<file path="config.mk">
export PLATFORM = ihp-sg13g2
export DESIGN_NAME = branch_predictor_flat
export DESIGN_NICKNAME = d
export VERILOG_FILES = /design/src/rtl/branch_predictor_if.sv /design/src/rtl/branch_predictor.sv /design/src/flat_wrapper.sv
export SDC_FILE = /design/constraint.sdc
export NUM_CORES = 1
export LEC_CHECK = 0
export BUFFER_PORTS_ARGS = -buffer_cell sg13g2_buf_2
export CAP_MARGIN = 5
export CELL_PAD_IN_SITES_DETAIL_PLACEMENT = 1
export CELL_PAD_IN_SITES_GLOBAL_PLACEMENT = 2
export CORE_MARGIN = 20
export CORE_UTILIZATION = 35
export DETAILED_ROUTE_END_ITERATION = 8
export GPL_TIMING_DRIVEN = 1
export MAX_ROUTING_LAYER = Metal4
export PLACE_DENSITY_LB_ADDON = 0.1
export SYNTH_ARGS = -nofsm -noshare
export SYNTH_HDL_FRONTEND = slang
export SYNTH_SLANG_ARGS = --single-unit
</file>
<file path="constraint.sdc">
create_clock -name CLK -period 2.4 [get_ports CLK]
set_clock_uncertainty 0.1 [all_clocks]
set_input_delay 0.24 -clock CLK [delete_from_list [all_inputs] [get_ports CLK]]
set_output_delay 0.24 -clock CLK [all_outputs]
set_load 0.1 [all_outputs]
</file>
<file path="src/rtl/branch_predictor_if.sv">
// Signal bundle between fetch/EX stages and the branch predictor:
// zero-latency lookup, EX-stage training and prediction statistics.
interface branch_predictor_if;
    logic [31:0] lookup_pc;
    logic        hit;
    logic        predict_taken;
    logic [31:0] next_pc_pred;
    logic        update_en;
    logic [31:0] update_pc;
    logic        update_taken;
    logic [31:0] update_target;
    logic        update_mispredict;
    logic [31:0] branch_count;
    logic [31:0] mispredict_count;

    modport slave (
        input  lookup_pc, update_en, update_pc, update_taken,
               update_target, update_mispredict,
        output hit, predict_taken, next_pc_pred,
               branch_count, mispredict_count
    );

    modport master (
        output lookup_pc, update_en, update_pc, update_taken,
               update_target, update_mispredict,
        input  hit, predict_taken, next_pc_pred,
               branch_count, mispredict_count
    );
endinterface

</file>
<file path="src/rtl/branch_predictor.sv">
// Direct-mapped branch target buffer with 2-bit saturating direction counters,
// combinational fetch lookup, registered EX-stage training and saturating stats.
module branch_predictor #(
    parameter  int ENTRIES = 8,
    localparam int IDX_W   = $clog2(ENTRIES)
) (
    input  logic              CLK,
    input  logic              nRST,
    branch_predictor_if.slave bp
);
    localparam int TAG_W = 30 - IDX_W;

    logic             r_valid  [ENTRIES];
    logic [TAG_W-1:0] r_tag    [ENTRIES];
    logic [31:0]      r_target [ENTRIES];
    logic [1:0]       r_ctr    [ENTRIES];
    logic [31:0]      r_branch_count;
    logic [31:0]      r_mispredict_count;

    logic [IDX_W-1:0] w_lk_idx;
    logic [TAG_W-1:0] w_lk_tag;
    logic             w_lk_hit;
    logic             w_lk_taken;
    logic [IDX_W-1:0] w_up_idx;
    logic [TAG_W-1:0] w_up_tag;
    logic             w_up_hit;
    logic [1:0]       w_ctr_inc;
    logic [1:0]       w_ctr_dec;
    logic             w_unused_lsbs;

    assign w_lk_idx      = bp.lookup_pc[IDX_W+1:2];
    assign w_lk_tag      = bp.lookup_pc[31:IDX_W+2];
    assign w_up_idx      = bp.update_pc[IDX_W+1:2];
    assign w_up_tag      = bp.update_pc[31:IDX_W+2];
    assign w_unused_lsbs = ^bp.update_pc[1:0];

    // Lookup reads the registered table directly, so a same-cycle update is not bypassed.
    assign w_lk_hit   = r_valid[w_lk_idx] && (r_tag[w_lk_idx] == w_lk_tag);
    assign w_lk_taken = w_lk_hit && r_ctr[w_lk_idx][1];
    assign w_up_hit   = r_valid[w_up_idx] && (r_tag[w_up_idx] == w_up_tag);

    assign bp.hit              = w_lk_hit;
    assign bp.predict_taken    = w_lk_taken;
    assign bp.next_pc_pred     = w_lk_taken ? r_target[w_lk_idx] : bp.lookup_pc + 32'd4;
    assign bp.branch_count     = r_branch_count;
    assign bp.mispredict_count = r_mispredict_count;

    always_comb begin
        w_ctr_inc = r_ctr[w_up_idx];
        w_ctr_dec = r_ctr[w_up_idx];
        if (r_ctr[w_up_idx] != 2'b11) begin
            w_ctr_inc = r_ctr[w_up_idx] + 2'd1;
        end
        if (r_ctr[w_up_idx] != 2'b00) begin
            w_ctr_dec = r_ctr[w_up_idx] - 2'd1;
        end
    end

    // A taken miss allocates at weakly-taken, evicting whatever aliased into the slot.
    always_ff @(posedge CLK or negedge nRST) begin
        if (!nRST) begin
            for (int i = 0; i < ENTRIES; i++) begin
                r_valid[i]  <= 1'b0;
                r_tag[i]    <= '0;
                r_target[i] <= '0;
                r_ctr[i]    <= 2'b01;
            end
        end else if (bp.update_en) begin
            if (w_up_hit) begin
                if (bp.update_taken) begin
                    r_ctr[w_up_idx]    <= w_ctr_inc;
                    r_target[w_up_idx] <= bp.update_target;
                end else begin
                    r_ctr[w_up_idx]    <= w_ctr_dec;
                end
            end else if (bp.update_taken) begin
                r_valid[w_up_idx]  <= 1'b1;
                r_tag[w_up_idx]    <= w_up_tag;
                r_target[w_up_idx] <= bp.update_target;
                r_ctr[w_up_idx]    <= 2'b10;
            end
        end
    end

    always_ff @(posedge CLK or negedge nRST) begin
        if (!nRST) begin
            r_branch_count     <= '0;
            r_mispredict_count <= '0;
        end else if (bp.update_en) begin
            if (r_branch_count != 32'hFFFF_FFFF) begin
                r_branch_count <= r_branch_count + 32'd1;
            end
            if (bp.update_mispredict && (r_mispredict_count != 32'hFFFF_FFFF)) begin
                r_mispredict_count <= r_mispredict_count + 32'd1;
            end
        end
    end
endmodule

</file>
<file path="src/flat_wrapper.sv">
// flat-port wrapper written by rule: the top's interface ports become plain ports
module branch_predictor_flat 
#(
    parameter  int ENTRIES = 8,
    localparam int IDX_W   = $clog2(ENTRIES)
)
  (CLK, nRST, bp_lookup_pc, bp_update_en, bp_update_pc, bp_update_taken, bp_update_target, bp_update_mispredict, bp_hit, bp_predict_taken, bp_next_pc_pred, bp_branch_count, bp_mispredict_count);
  branch_predictor_if bp_i ();
  input  logic CLK;
  input  logic nRST;
  input wire logic [$bits(bp_i.lookup_pc)-1:0] bp_lookup_pc;
  input wire logic [$bits(bp_i.update_en)-1:0] bp_update_en;
  input wire logic [$bits(bp_i.update_pc)-1:0] bp_update_pc;
  input wire logic [$bits(bp_i.update_taken)-1:0] bp_update_taken;
  input wire logic [$bits(bp_i.update_target)-1:0] bp_update_target;
  input wire logic [$bits(bp_i.update_mispredict)-1:0] bp_update_mispredict;
  output wire logic [$bits(bp_i.hit)-1:0] bp_hit;
  output wire logic [$bits(bp_i.predict_taken)-1:0] bp_predict_taken;
  output wire logic [$bits(bp_i.next_pc_pred)-1:0] bp_next_pc_pred;
  output wire logic [$bits(bp_i.branch_count)-1:0] bp_branch_count;
  output wire logic [$bits(bp_i.mispredict_count)-1:0] bp_mispredict_count;
  assign bp_i.lookup_pc = bp_lookup_pc;
  assign bp_i.update_en = bp_update_en;
  assign bp_i.update_pc = bp_update_pc;
  assign bp_i.update_taken = bp_update_taken;
  assign bp_i.update_target = bp_update_target;
  assign bp_i.update_mispredict = bp_update_mispredict;
  assign bp_hit = bp_i.hit;
  assign bp_predict_taken = bp_i.predict_taken;
  assign bp_next_pc_pred = bp_i.next_pc_pred;
  assign bp_branch_count = bp_i.branch_count;
  assign bp_mispredict_count = bp_i.mispredict_count;
  branch_predictor #(.ENTRIES(ENTRIES)) u_core (.CLK(CLK), .nRST(nRST), .bp(bp_i));
endmodule
</file>
==> reports/metrics.csv, run 1 <==
stage;metric;value;unit
detailed_routing;wl_metal4;1540;um
sta;relSlewSlack;0.798;
clocking;cts_max_level;4;
logic_synthesis;syn-num-nets;2314;
flow_run;drv_cap;0;
global_routing;track_usage;0.128;
logic_synthesis;synth_top_area_frac;0.519;
sta;layout_min_cycle_time;2.79;ns
clocking;cts_tree;done;
die;die_h;429;um
pwr;power.total;29200;uW
hold_path;hold_class;input port to register;
sta;worst_pin_slew;0.507;ns
pwr;power_leakage;5.69;uW
sta;drv_fanout;1;
die;std_cell_rows;102;
layout;antenna_cells;0;
logic_synthesis;synthCells;2213;
critical_path;cp.arrival;2.45;ns
pwr;pwr-share-comb;0.148;
outcome;outcome;finished with violations;
global_routing;overflow;0;
clocking;clockRootBuffer;buf_16;
global_routing;grt_pass1_wl;191000;um
layout;stdcell_count;2810;
logic_synthesis;synth.avg_cell_area;23.9;sq um
critical_path;r2r-end;u_core.r_tag[79]$_DFFE_PN0P_;
hold_path;min_to;u_core.r_ctr[7]$_DFFE_PN0P_;
logic_synthesis;yosysUniqueCellTypes;36;
place;place_area;0.0590;sq mm
detailed_routing;wire_per_inst;47.3;um
detailed_routing;wl;133000;um
die;tap_cells;0;
place;dp_cells;2655;
pwr;power.density;452;mW/mm^2
logic_synthesis;synth.area.top_cells;dfrbpq_1 (52%), mux2_1 (20%), mux4_1 (9.7%);
global_routing;antenna_found_initial;0;
die;num_io_pins;199;
pwr;ir_drop;6.82;mV
logic_synthesis;syn_area;0.0529;sq mm
detailed_routing;antenna_left;0;
clocking;numClockSinks;560;
global_routing;grt_pass1_vias;22200;
pwr;sequentialPowerShare;0.548;
pwr;p_sw;5850;uW
clocking;cts_made_buffers;87;
logic_synthesis;ys_seq_elements;560;
die;initial_utilization;0.353;
die;dieArea;0.184;sq mm
critical_path;r2r_cells;14;
critical_path;critical_path_class;register to output pin;
layout;fill_cells;9125;
sta;fin_ws;-0.387;ns
layout;finish.instance_area;0.0646;sq mm
die;core_area;0.150;sq mm
hold_path;hold_depth;3;
logic_synthesis;synth_ff_type;dfrbpq_1;
place;pre_cts_slack;-0.766;ns
outcome;failed_checks;fanout limit, setup timing;
global_routing;grt_start_max_net_pins;17;
detailed_routing;wl_metal3;63000;um
logic_synthesis;yosys_warnings;1;
sta;setup_viol;34;
critical_path;r2r_slack;0.18;ns
sta;grt_setup_unrepaired;yes;
critical_path;r2r-start;u_core.r_tag[113]$_DFFE_PN0P_;
clocking;clock_path_buffers;3;
critical_path;cp-end-kind;output pin;
sta;fmax;0.359;GHz
critical_path;crit_path_max_fanout;8;
detailed_routing;wl_metal2;68300;um
detailed_routing;viasPerCell;6.86;
pwr;clock_power_share;0.304;
hold_path;hold_start;bp_update_taken;
pwr;intPower;23300;uW
layout;synthToLayoutAreaGrowth;22.1;%
critical_path;startpoint_type;register;
layout;drive_gt1_frac;0.211;
detailed_routing;drtIter0Drc;684;
detailed_routing;drc;0;
logic_synthesis;synth_largest_area_cell;dfrbpq_1;
place;port_buffers;196;
detailed_routing;vias;19300;
sta;finalCritPeriodShare;1.16;
place;place.gp.congestion;0.628;
sta;maxSlewViolCount;0;
layout;final_nets;2903;
pwr;swShare;0.200;
clocking;clk_latency;0.34;ns
critical_path;critPathRequiredTime;2.06;ns
place;dp_hpwl;103000;um
die;die_x;429;um
clocking;path_clk_slew;0.02;ns
sta;hold_viol;0;
detailed_routing;dr.pass1.iters;4;
sta;whs;0.114;ns
logic_synthesis;synth-seq-area-share;0.519;
## cell type report
cell class	instances	area (sq um)	share of cell area
clock buffer	97	4400	0.0682
inverter	42	240	0.00371
multi-input combinational	1361	22800	0.353
sequential	560	27500	0.425
timing repair buffer	750	9660	0.150
## registers in the layout, indices dropped and copies added, names as in the netlist
register	cells
u_core.bp.branch_count	32
u_core.bp.mispredict_count	32
u_core.r_ctr	16
u_core.r_tag	216
u_core.r_target	256
u_core.r_valid	8
## cell usage in the layout (no fill, tap or decap), types with 7 or more instances in the layout
cell type        n
buf_16         147
buf_4           33
xor2_1          44
nor2_2          15
dfrbpq_2        17
a21oi_1         31
nand2b_1        20
a22oi_1         39
mux4_1         135
nor2b_1         24
a21o_1           7
mux2_1         577
dfrbpq_1       543
dlygate4sd3_1   33
inv_1           38
a21oi_2         25
buf_1          305
nand2_1         51
nand4_1         24
nor3_1          21
buf_2          248
nor2_1          78
and2_1          15
a221oi_1        39
o21ai_1         31
buf_8           81
nand3_1         49
xnor2_1         85
mux2_2          10
## cells by family after synthesis
family / count (synthesis) / synth area share
buf+inv: 292 / 0.0548
flops: 560 / 0.519
simple gates: 338 / 0.0569
mux: 722 / 0.299
xor+xnor: 129 / 0.0354
compound gates: 172 / 0.0353
## metal layers
layer | vias to the layer above | track usage | part of all wire
Metal1 | 9790 | - | -
Metal2 | 9367 | 0.214 | 0.51
Metal3 | 109 | 0.160 | 0.47
Metal4 | 0 | 0.00123 | 0.012
Metal5 | - | - | 0
## power groups by stage
stage / logic, uW / registers, uW / clock network (uW)
after global placement: 4200 / 16000 / 0
after global routing: 4630 / 16200 / 9280
final: 4310 / 16000 / 8880
after floorplan: 2630 / 16100 / 0
after CTS: 4350 / 16000 / 8950
after detailed placement: 4230 / 16100 / 0
## what timing repair did
| item | 4_1_cts | 5_1_grt |
|---|---|---|
| endpoints found under the setup margin | 34 | 259 |
| hold buffers | 32 | 1 |
| endpoints found under the hold margin | 210 | 8 |
| setup buffers | 15 | 13 |
| gates resized for setup | 70 | 31 |
| pin swaps | 16 | 16 |
## worst max-delay path by stage
stage	from	to	slack, ns
finish	u_core.r_tag[48]$_DFFE_PN0P_	bp_next_pc_pred[13]	-0.39
global route	u_core.r_tag[48]$_DFFE_PN0P_	bp_next_pc_pred[5]	-0.61
CTS	u_core.r_tag[47]$_DFFE_PN0P_	bp_next_pc_pred[5]	-0.51
detailed placement	bp_lookup_pc[2]	bp_next_pc_pred[16]	-0.77
global placement	bp_lookup_pc[2]	bp_next_pc_pred[16]	-0.74
floorplan	bp_lookup_pc[5]	bp_next_pc_pred[29]	-0.20
## stage by stage
step / util / setup TNS, ns
floorplan: - / -3.02
global placement: 0.394 / -97.27
detailed placement: 0.394 / -100.43
CTS: 0.430 / -15.05
global route: 0.431 / -18.51
finish: 0.431 / -10.96
## worst max-delay path: stages (launching register included)
cell and delay (ns):
dfrbpq_2 0.18, mux4_1 0.21, mux2_2 0.21, xnor2_1 0.23
nand4_1 0.23, nor3_2 0.20, nand4_1 0.18, buf_4 0.14
buf_4 0.13, buf_4 0.12, nor2_1 0.09, a21oi_2 0.08
buf_16 0.12
## cell usage after synthesis (44+ instances only)
cell type and number:
xor2_1 44, mux2_1 587, dfrbpq_1 560, buf_1 147
nor2_1 91, nand2_1 53, a21oi_1 56, mux4_1 135
xnor2_1 85, nand3_1 49
Power figures use the tool's default switching activity.
==> run 2, diff against run 1 <==
--- a/config.mk
+++ b/config.mk
@@ -13,7 +13,6 @@
 export CORE_UTILIZATION = 35
 export DETAILED_ROUTE_END_ITERATION = 8
 export GPL_TIMING_DRIVEN = 1
-export MAX_ROUTING_LAYER = Metal4
 export PLACE_DENSITY_LB_ADDON = 0.1
 export SYNTH_ARGS = -nofsm -noshare
 export SYNTH_HDL_FRONTEND = slang
==> reports/metrics.csv, run 2 (same netlist as run 1, synthesis figures left out) <==
stage;metric;value;unit;change
clocking;numClockSinks;560;;unchanged
clocking;clock_path_buffers;3;;unchanged
place;port_buffers;196;;unchanged
detailed_routing;highest_layer;Metal5;;was Metal4
layout;drive_gt1_frac;0.209;;was 0.211
detailed_routing;wire_per_inst;47.4;um;was 47.3 um
layout;largest_register_ffs;256;;unchanged
detailed_routing;drc;0;;unchanged
layout;reg_top3;u_core.r_target (256), u_core.r_tag (216);;unchanged
pwr;power.density;452;mW/mm^2;about the same
detailed_routing;vias;19300;;about the same
detailed_routing;wl_metal3;63000;um;about the same
hold_path;hold_depth;3;;unchanged
layout;antenna_cells;0;;unchanged
sta;setup-tns-final;-12.34;ns;was -10.96 ns
layout;final_core_util;0.431;;about the same
die;std_cell_rows;102;;unchanged
detailed_routing;antenna_left;0;;unchanged
clocking;cts_max_level;4;;unchanged
layout;top_register;u_core.r_target;;unchanged
layout;final_common_cell;mux2_1;;unchanged
die;num_io_pins;199;;unchanged
place;place_area;0.0590;sq mm;unchanged
layout;multi_input_area;0.0228;sq mm;about the same
critical_path;r2r_cells;13;;was 14
die;die_h;429;um;unchanged
critical_path;cp-end-kind;output pin;;unchanged
critical_path;critical_path_class;input port to output pin;;was register to output pin
layout;seq_area;0.0275;sq mm;about the same
place;pre_cts_slack;-0.766;ns;unchanged
detailed_routing;wl;133000;um;about the same
global_routing;track_usage;0.0926;;was 0.128
clocking;cts_made_buffers;87;;unchanged
die;dieArea;0.184;sq mm;unchanged
pwr;power_leakage;5.70;uW;was 5.69 uW
sta;finalCritPeriodShare;1.18;;was 1.16
place;dp_hpwl;103000;um;unchanged
global_routing;grt_pass1_vias;22100;;was 22.2k
critical_path;cp.arrival;2.49;ns;was 2.45 ns
detailed_routing;dr.pass1.iters;4;;unchanged
die;die_x;429;um;unchanged
sta;hold_viol;0;;unchanged
sta;layout_min_cycle_time;2.83;ns;was 2.79 ns
detailed_routing;wl_metal2;69000;um;was 68300 um
pwr;ir_drop;6.81;mV;was 6.82 mV
layout;synthToLayoutAreaGrowth;22.0;%;was 22.1%
sta;worst_pin_slew;0.520;ns;was 0.507 ns
clocking;clk_latency;0.35;ns;was 0.34 ns
outcome;failed_checks;fanout limit, setup timing;;unchanged
critical_path;critPathRequiredTime;2.06;ns;about the same
die;initial_utilization;0.353;;unchanged
sta;relSlewSlack;0.793;;was 0.798
sta;drv_fanout;1;;unchanged
detailed_routing;wl_metal4;757;um;was 1540 um
sta;fin_ws;-0.427;ns;was -0.387 ns
layout;finish.instance_area;0.0645;sq mm;was 0.0646 sq mm
outcome;outcome;finished with violations;;unchanged
sta;setup_viol;34;;unchanged
clocking;cts_tree;done;;unchanged
critical_path;startpoint_type;input port;;was register
sta;grt_setup_unrepaired;yes;;unchanged
global_routing;antenna_found_initial;0;;unchanged
global_routing;overflow;0;;unchanged
hold_path;hold_class;input port to register;;unchanged
sta;fmax;0.354;GHz;was 0.359 GHz
place;place.gp.congestion;0.507;;was 0.628
layout;layout_common_cells;mux2_1 (578), dfrbpq_1 (547), buf_1 (300), buf_2 (248), buf_16 (147);;was mux2_1 (577), dfrbpq_1 (543), buf_1 (305), buf_2 (248), buf_16 (147)
critical_path;crit_path_max_fanout;8;;unchanged
layout;fill_cells;9124;;was 9125
global_routing;grt_pass1_wl;191000;um;about the same
clocking;path_clk_slew;0.02;ns;about the same
flow_run;drv_cap;0;;unchanged
global_routing;grt_start_max_net_pins;17;;unchanged
detailed_routing;viasPerCell;6.87;;was 6.86
detailed_routing;drtIter0Drc;705;;was 684
layout;final_nets;2898;;was 2903
die;core_area;0.150;sq mm;unchanged
die;tap_cells;0;;unchanged
clocking;clockRootBuffer;buf_16;;unchanged
sta;maxSlewViolCount;0;;unchanged
run 2: cell count changes in the layout (fill, tap and decap cells not counted), sizes merged:
cell	previous run	this run
buf	814	809
run 2: routing by layer:
metal	global-route usage	up-vias
Metal5	0	-
Metal4	0.000204	2
Metal3	0.160	122
Metal2	0.215	9378
Metal1	-	9776
run 2: timing repair:
item,in CTS,in global routing
endpoints found under the setup margin,34,256
pin swaps,16,12
endpoints found under the hold margin,210,8
setup buffers,15,9
resized for setup,70,26
hold buffers,32,1
run 2: layout make-up:
| type | instances | share of cell area |
|---|---|---|
| inverter | 42 | 0.00371 |
| multi-input combinational | 1361 | 0.353 |
| clock buffer | 97 | 0.0682 |
| sequential | 560 | 0.426 |
| timing repair buffer | 745 | 0.149 |
run 2: final timing paths:
path | slack [ns] | to | start
max | -0.43 | bp_next_pc_pred[13] | bp_lookup_pc[3]
min | 0.11 | u_core.r_ctr[3]$_DFFE_PN0P_ | bp_update_taken
max reg2reg | 0.19 | u_core.r_tag[79]$_DFFE_PN0P_ | u_core.r_tag[11]$_DFFE_PN0P_
min reg2reg | 0.19 | u_core.bp.mispredict_count[22]$_DFFE_PN0P_ | u_core.bp.mispredict_count[22]$_DFFE_PN0P_
max in group asynchronous | 1.19 | u_core.r_target[142]$_DFFE_PN0P_ | nRST
min in group asynchronous | 0.18 | u_core.r_tag[41]$_DFFE_PN0P_ | nRST
run 2: worst max-delay path, stage by stage:
cell,delay [ns]
buf_2,0.09
buf_8,0.11
buf_2,0.11
mux4_1,0.23
mux2_2,0.20
xnor2_1,0.20
nand4_1,0.16
buf_2,0.11
nor4_2,0.08
buf_2,0.12
nand4_1,0.14
buf_4,0.14
buf_4,0.13
buf_4,0.12
nor2_1,0.09
a21oi_2,0.08
buf_16,0.11
run 2: where the power goes:
part	total, uW	switching [uW]	internal (uW)
sequential	16000	862	15100
combinational	4310	1980	2330
clock	8860	2990	5860
total	29200	5840	23300
run 2: stage by stage:
stage	hold WS, ns	cells	power, uW
6_report	0.106	2805	29200
5_1_grt	0.0358	2805	30100
4_1_cts	0.00318	2798	29300
3_5_place_dp	0.181	2655	20300
3_3_place_gp	0.178	2655	20200
2_1_floorplan	0.173	2213	18700
==> run 3, diff against run 2 <==
--- a/config.mk
+++ b/config.mk
@@ -9,6 +9,7 @@
 export CAP_MARGIN = 5
 export CELL_PAD_IN_SITES_DETAIL_PLACEMENT = 1
 export CELL_PAD_IN_SITES_GLOBAL_PLACEMENT = 2
+export CORE_ASPECT_RATIO = 1.75
 export CORE_MARGIN = 20
 export CORE_UTILIZATION = 35
 export DETAILED_ROUTE_END_ITERATION = 8
==> constraint.sdc (replaced) <==
create_clock -name CLK -period 2.99 [get_ports CLK]
set_clock_uncertainty 0.1 [all_clocks]
set_input_delay 0.299 -clock CLK [delete_from_list [all_inputs] [get_ports CLK]]
set_output_delay 0.299 -clock CLK [all_outputs]
set_load 0.1 [all_outputs]
==> reports/metrics.csv, run 3 (same netlist as run 1, synthesis figures left out) <==
stage;metric;value;unit;change
outcome;outcome;finished with violations;;unchanged
outcome;failed_checks;fanout limit;;was fanout limit, setup timing
detailed_routing;vias;19400;;was 19.3k
flow_run;drv_cap;0;;unchanged
critical_path;critPathRequiredTime;2.59;ns;was 2.06 ns
sta;drv_fanout;1;;unchanged
global_routing;grt_pass1_vias;21400;;was 22.1k
die;die_x;334;um;was 429 um
critical_path;critical_path_class;input port to output pin;;unchanged
layout;fill_cells;9204;;was 9124
clocking;clock_path_buffers;3;;unchanged
detailed_routing;viasPerCell;7.30;;was 6.87
global_routing;metal3_usage;0.140;;was 0.160
detailed_routing;drtIter0Drc;1043;;was 705
layout;seq_area;0.0274;sq mm;was 0.0275 sq mm
place;dp_hpwl;104000;um;was 103000 um
global_routing;antenna_found_initial;1;;was 0
clocking;path_clk_slew;0.02;ns;about the same
detailed_routing;dr.pass1.iters;4;;unchanged
die;core_area;0.150;sq mm;about the same
global_routing;overflow;0;;unchanged
detailed_routing;wl;133000;um;about the same
global_routing;track_usage;0.0936;;was 0.0926
critical_path;cp-end-kind;output pin;;unchanged
sta;relSlewSlack;0.797;;was 0.793
clocking;numClockSinks;560;;unchanged
clocking;cts_max_level;4;;unchanged
sta;maxSlewViolCount;0;;unchanged
pwr;power.total;23300;uW;was 29200 uW
hold_path;hold_class;input port to register;;unchanged
layout;layout_common_cells;mux2_1 (584), dfrbpq_1 (559), buf_1 (239), buf_2 (220), buf_16 (145);;was mux2_1 (578), dfrbpq_1 (547), buf_1 (300), buf_2 (248), buf_16 (147)
layout;largest_register_ffs;256;;unchanged
layout;synthToLayoutAreaGrowth;18.2;%;was 22.0%
pwr;power_leakage;5.79;uW;was 5.70 uW
clocking;clockRootBuffer;buf_16;;unchanged
sta;finalCritPeriodShare;0.954;;
critical_path;cp.arrival;2.45;ns;was 2.49 ns
pwr;power.density;374;mW/mm^2;was 452 mW/mm^2
layout;final_common_cell;mux2_1;;unchanged
global_routing;grt-busiest-layer;Metal2;;unchanged
sta;whs;0.0801;ns;was 0.106 ns
die;die_h;554;um;was 429 um
layout;final_nets;2755;;was 2898
pwr;ir_drop;8.89;mV;was 6.81 mV
layout;top_register;u_core.r_target;;unchanged
detailed_routing;wire_per_inst;50.1;um;was 47.4 um
detailed_routing;antenna_left;0;;unchanged
layout;antenna_cells;0;;unchanged
place;place.gp.congestion;0.498;;was 0.507
detailed_routing;drc;0;;unchanged
layout;reg_top3;u_core.r_target (256), u_core.r_tag (216);;unchanged
layout;drive_gt1_frac;0.182;;was 0.209
clocking;clk_latency;0.35;ns;about the same
global_routing;grt_use_metal4;0.000435;;was 0.000204
global_routing;grt_pass1_wl;191000;um;about the same
sta;hold_viol;0;;unchanged
place;port_buffers;196;;unchanged
sta;fmax;0.351;GHz;
global_routing;grt_start_max_net_pins;17;;unchanged
critical_path;crit_path_max_fanout;7;;was 8
clocking;cts_made_buffers;87;;unchanged
die;std_cell_rows;135;;was 102
critical_path;startpoint_type;input port;;unchanged
layout;multi_input_area;0.0226;sq mm;was 0.0228 sq mm
die;tap_cells;0;;unchanged
clocking;cts_tree;done;;unchanged
sta;layout_min_cycle_time;2.85;ns;
die;dieArea;0.185;sq mm;was 0.184 sq mm
global_routing;gr-usage-metal2;0.245;;was 0.215
sta;setup_viol;0;;was 34
die;num_io_pins;199;;unchanged
die;initial_utilization;0.353;;about the same
sta;worst_pin_slew;0.509;ns;was 0.520 ns
[run 3: metal layers]
layer | wire [um] | part of all wire
Metal5 | 0 | 0
Metal4 | 1300 | 0.0097
Metal3 | 56500 | 0.42
Metal2 | 75600 | 0.57
[run 3: worst paths after layout]
kind | slack (ns) | from | to | cells past startpoint
max in group asynchronous | 1.65 | nRST | u_core.r_tag[141]$_DFFE_PN0P_ | 5
min in group asynchronous | 0.42 | nRST | u_core.r_tag[124]$_DFFE_PN0P_ | 2
max | 0.14 | bp_lookup_pc[2] | bp_next_pc_pred[5] | 16
min | 0.08 | bp_update_pc[13] | u_core.r_tag[8]$_DFFE_PN0P_ | 2
min reg2reg | 0.18 | u_core.bp.mispredict_count[22]$_DFFE_PN0P_ | u_core.bp.mispredict_count[22]$_DFFE_PN0P_ | 1
max reg2reg | 0.60 | u_core.r_tag[5]$_DFFE_PN0P_ | u_core.r_tag[112]$_DFFE_PN0P_ | 15
[run 3: report_power, final]
group | internal, uW | total (uW) | switching [uW]
Sequential | 12100 | 12900 | 740
Combinational | 1800 | 3320 | 1520
Clock | 4710 | 7130 | 2420
Total | 18700 | 23300 | 4680
[run 3: area by class of cell]
class / count / share of cell area
Multi-Input combinational cell: 1361 / 0.362
Timing Repair Buffer: 602 / 0.125
Clock buffer: 97 / 0.0704
Inverter: 42 / 0.00375
Sequential cell: 560 / 0.439
[run 3: per-stage QoR]
step                       util  TNS [ns]  std cells  instance area (sq um)  setup WS (ns)
final                     0.417         0       2662                  62500          0.139
after global routing      0.417  -0.00126       2662                  62500       -0.00126
after CTS                 0.416         0       2656                  62300        0.00368
after detailed placement  0.387     -1.09       2558                  57900         -0.130
after global placement    0.387     -2.57       2558                  57900         -0.172
after floorplan               -         0       2213                  52900          0.159
[run 3: critical path, stage by stage]
cell and delay [ns]:
buf_4 0.13, buf_2 0.19, buf_4 0.20, mux2_1 0.21, xnor2_1 0.18, nand4_1 0.18
nor3_2 0.13, buf_2 0.12, nand4_1 0.11, buf_4 0.14, buf_8 0.10, mux2_1 0.13
nand2_1 0.04, nand3_1 0.10, buf_4 0.11, buf_16 0.09
[run 3: what timing repair did]
| item | 4_1_cts | 5_1_grt |
|---|---|---|
| hold endpoints to repair | 2 | 0 |
| setup buffers | 0 | 6 |
| hold buffers | 1 | 0 |
| endpoints found under the setup margin | 31 | 31 |
| pin swaps | 1 | 14 |
| resized for setup | 7 | 24 |
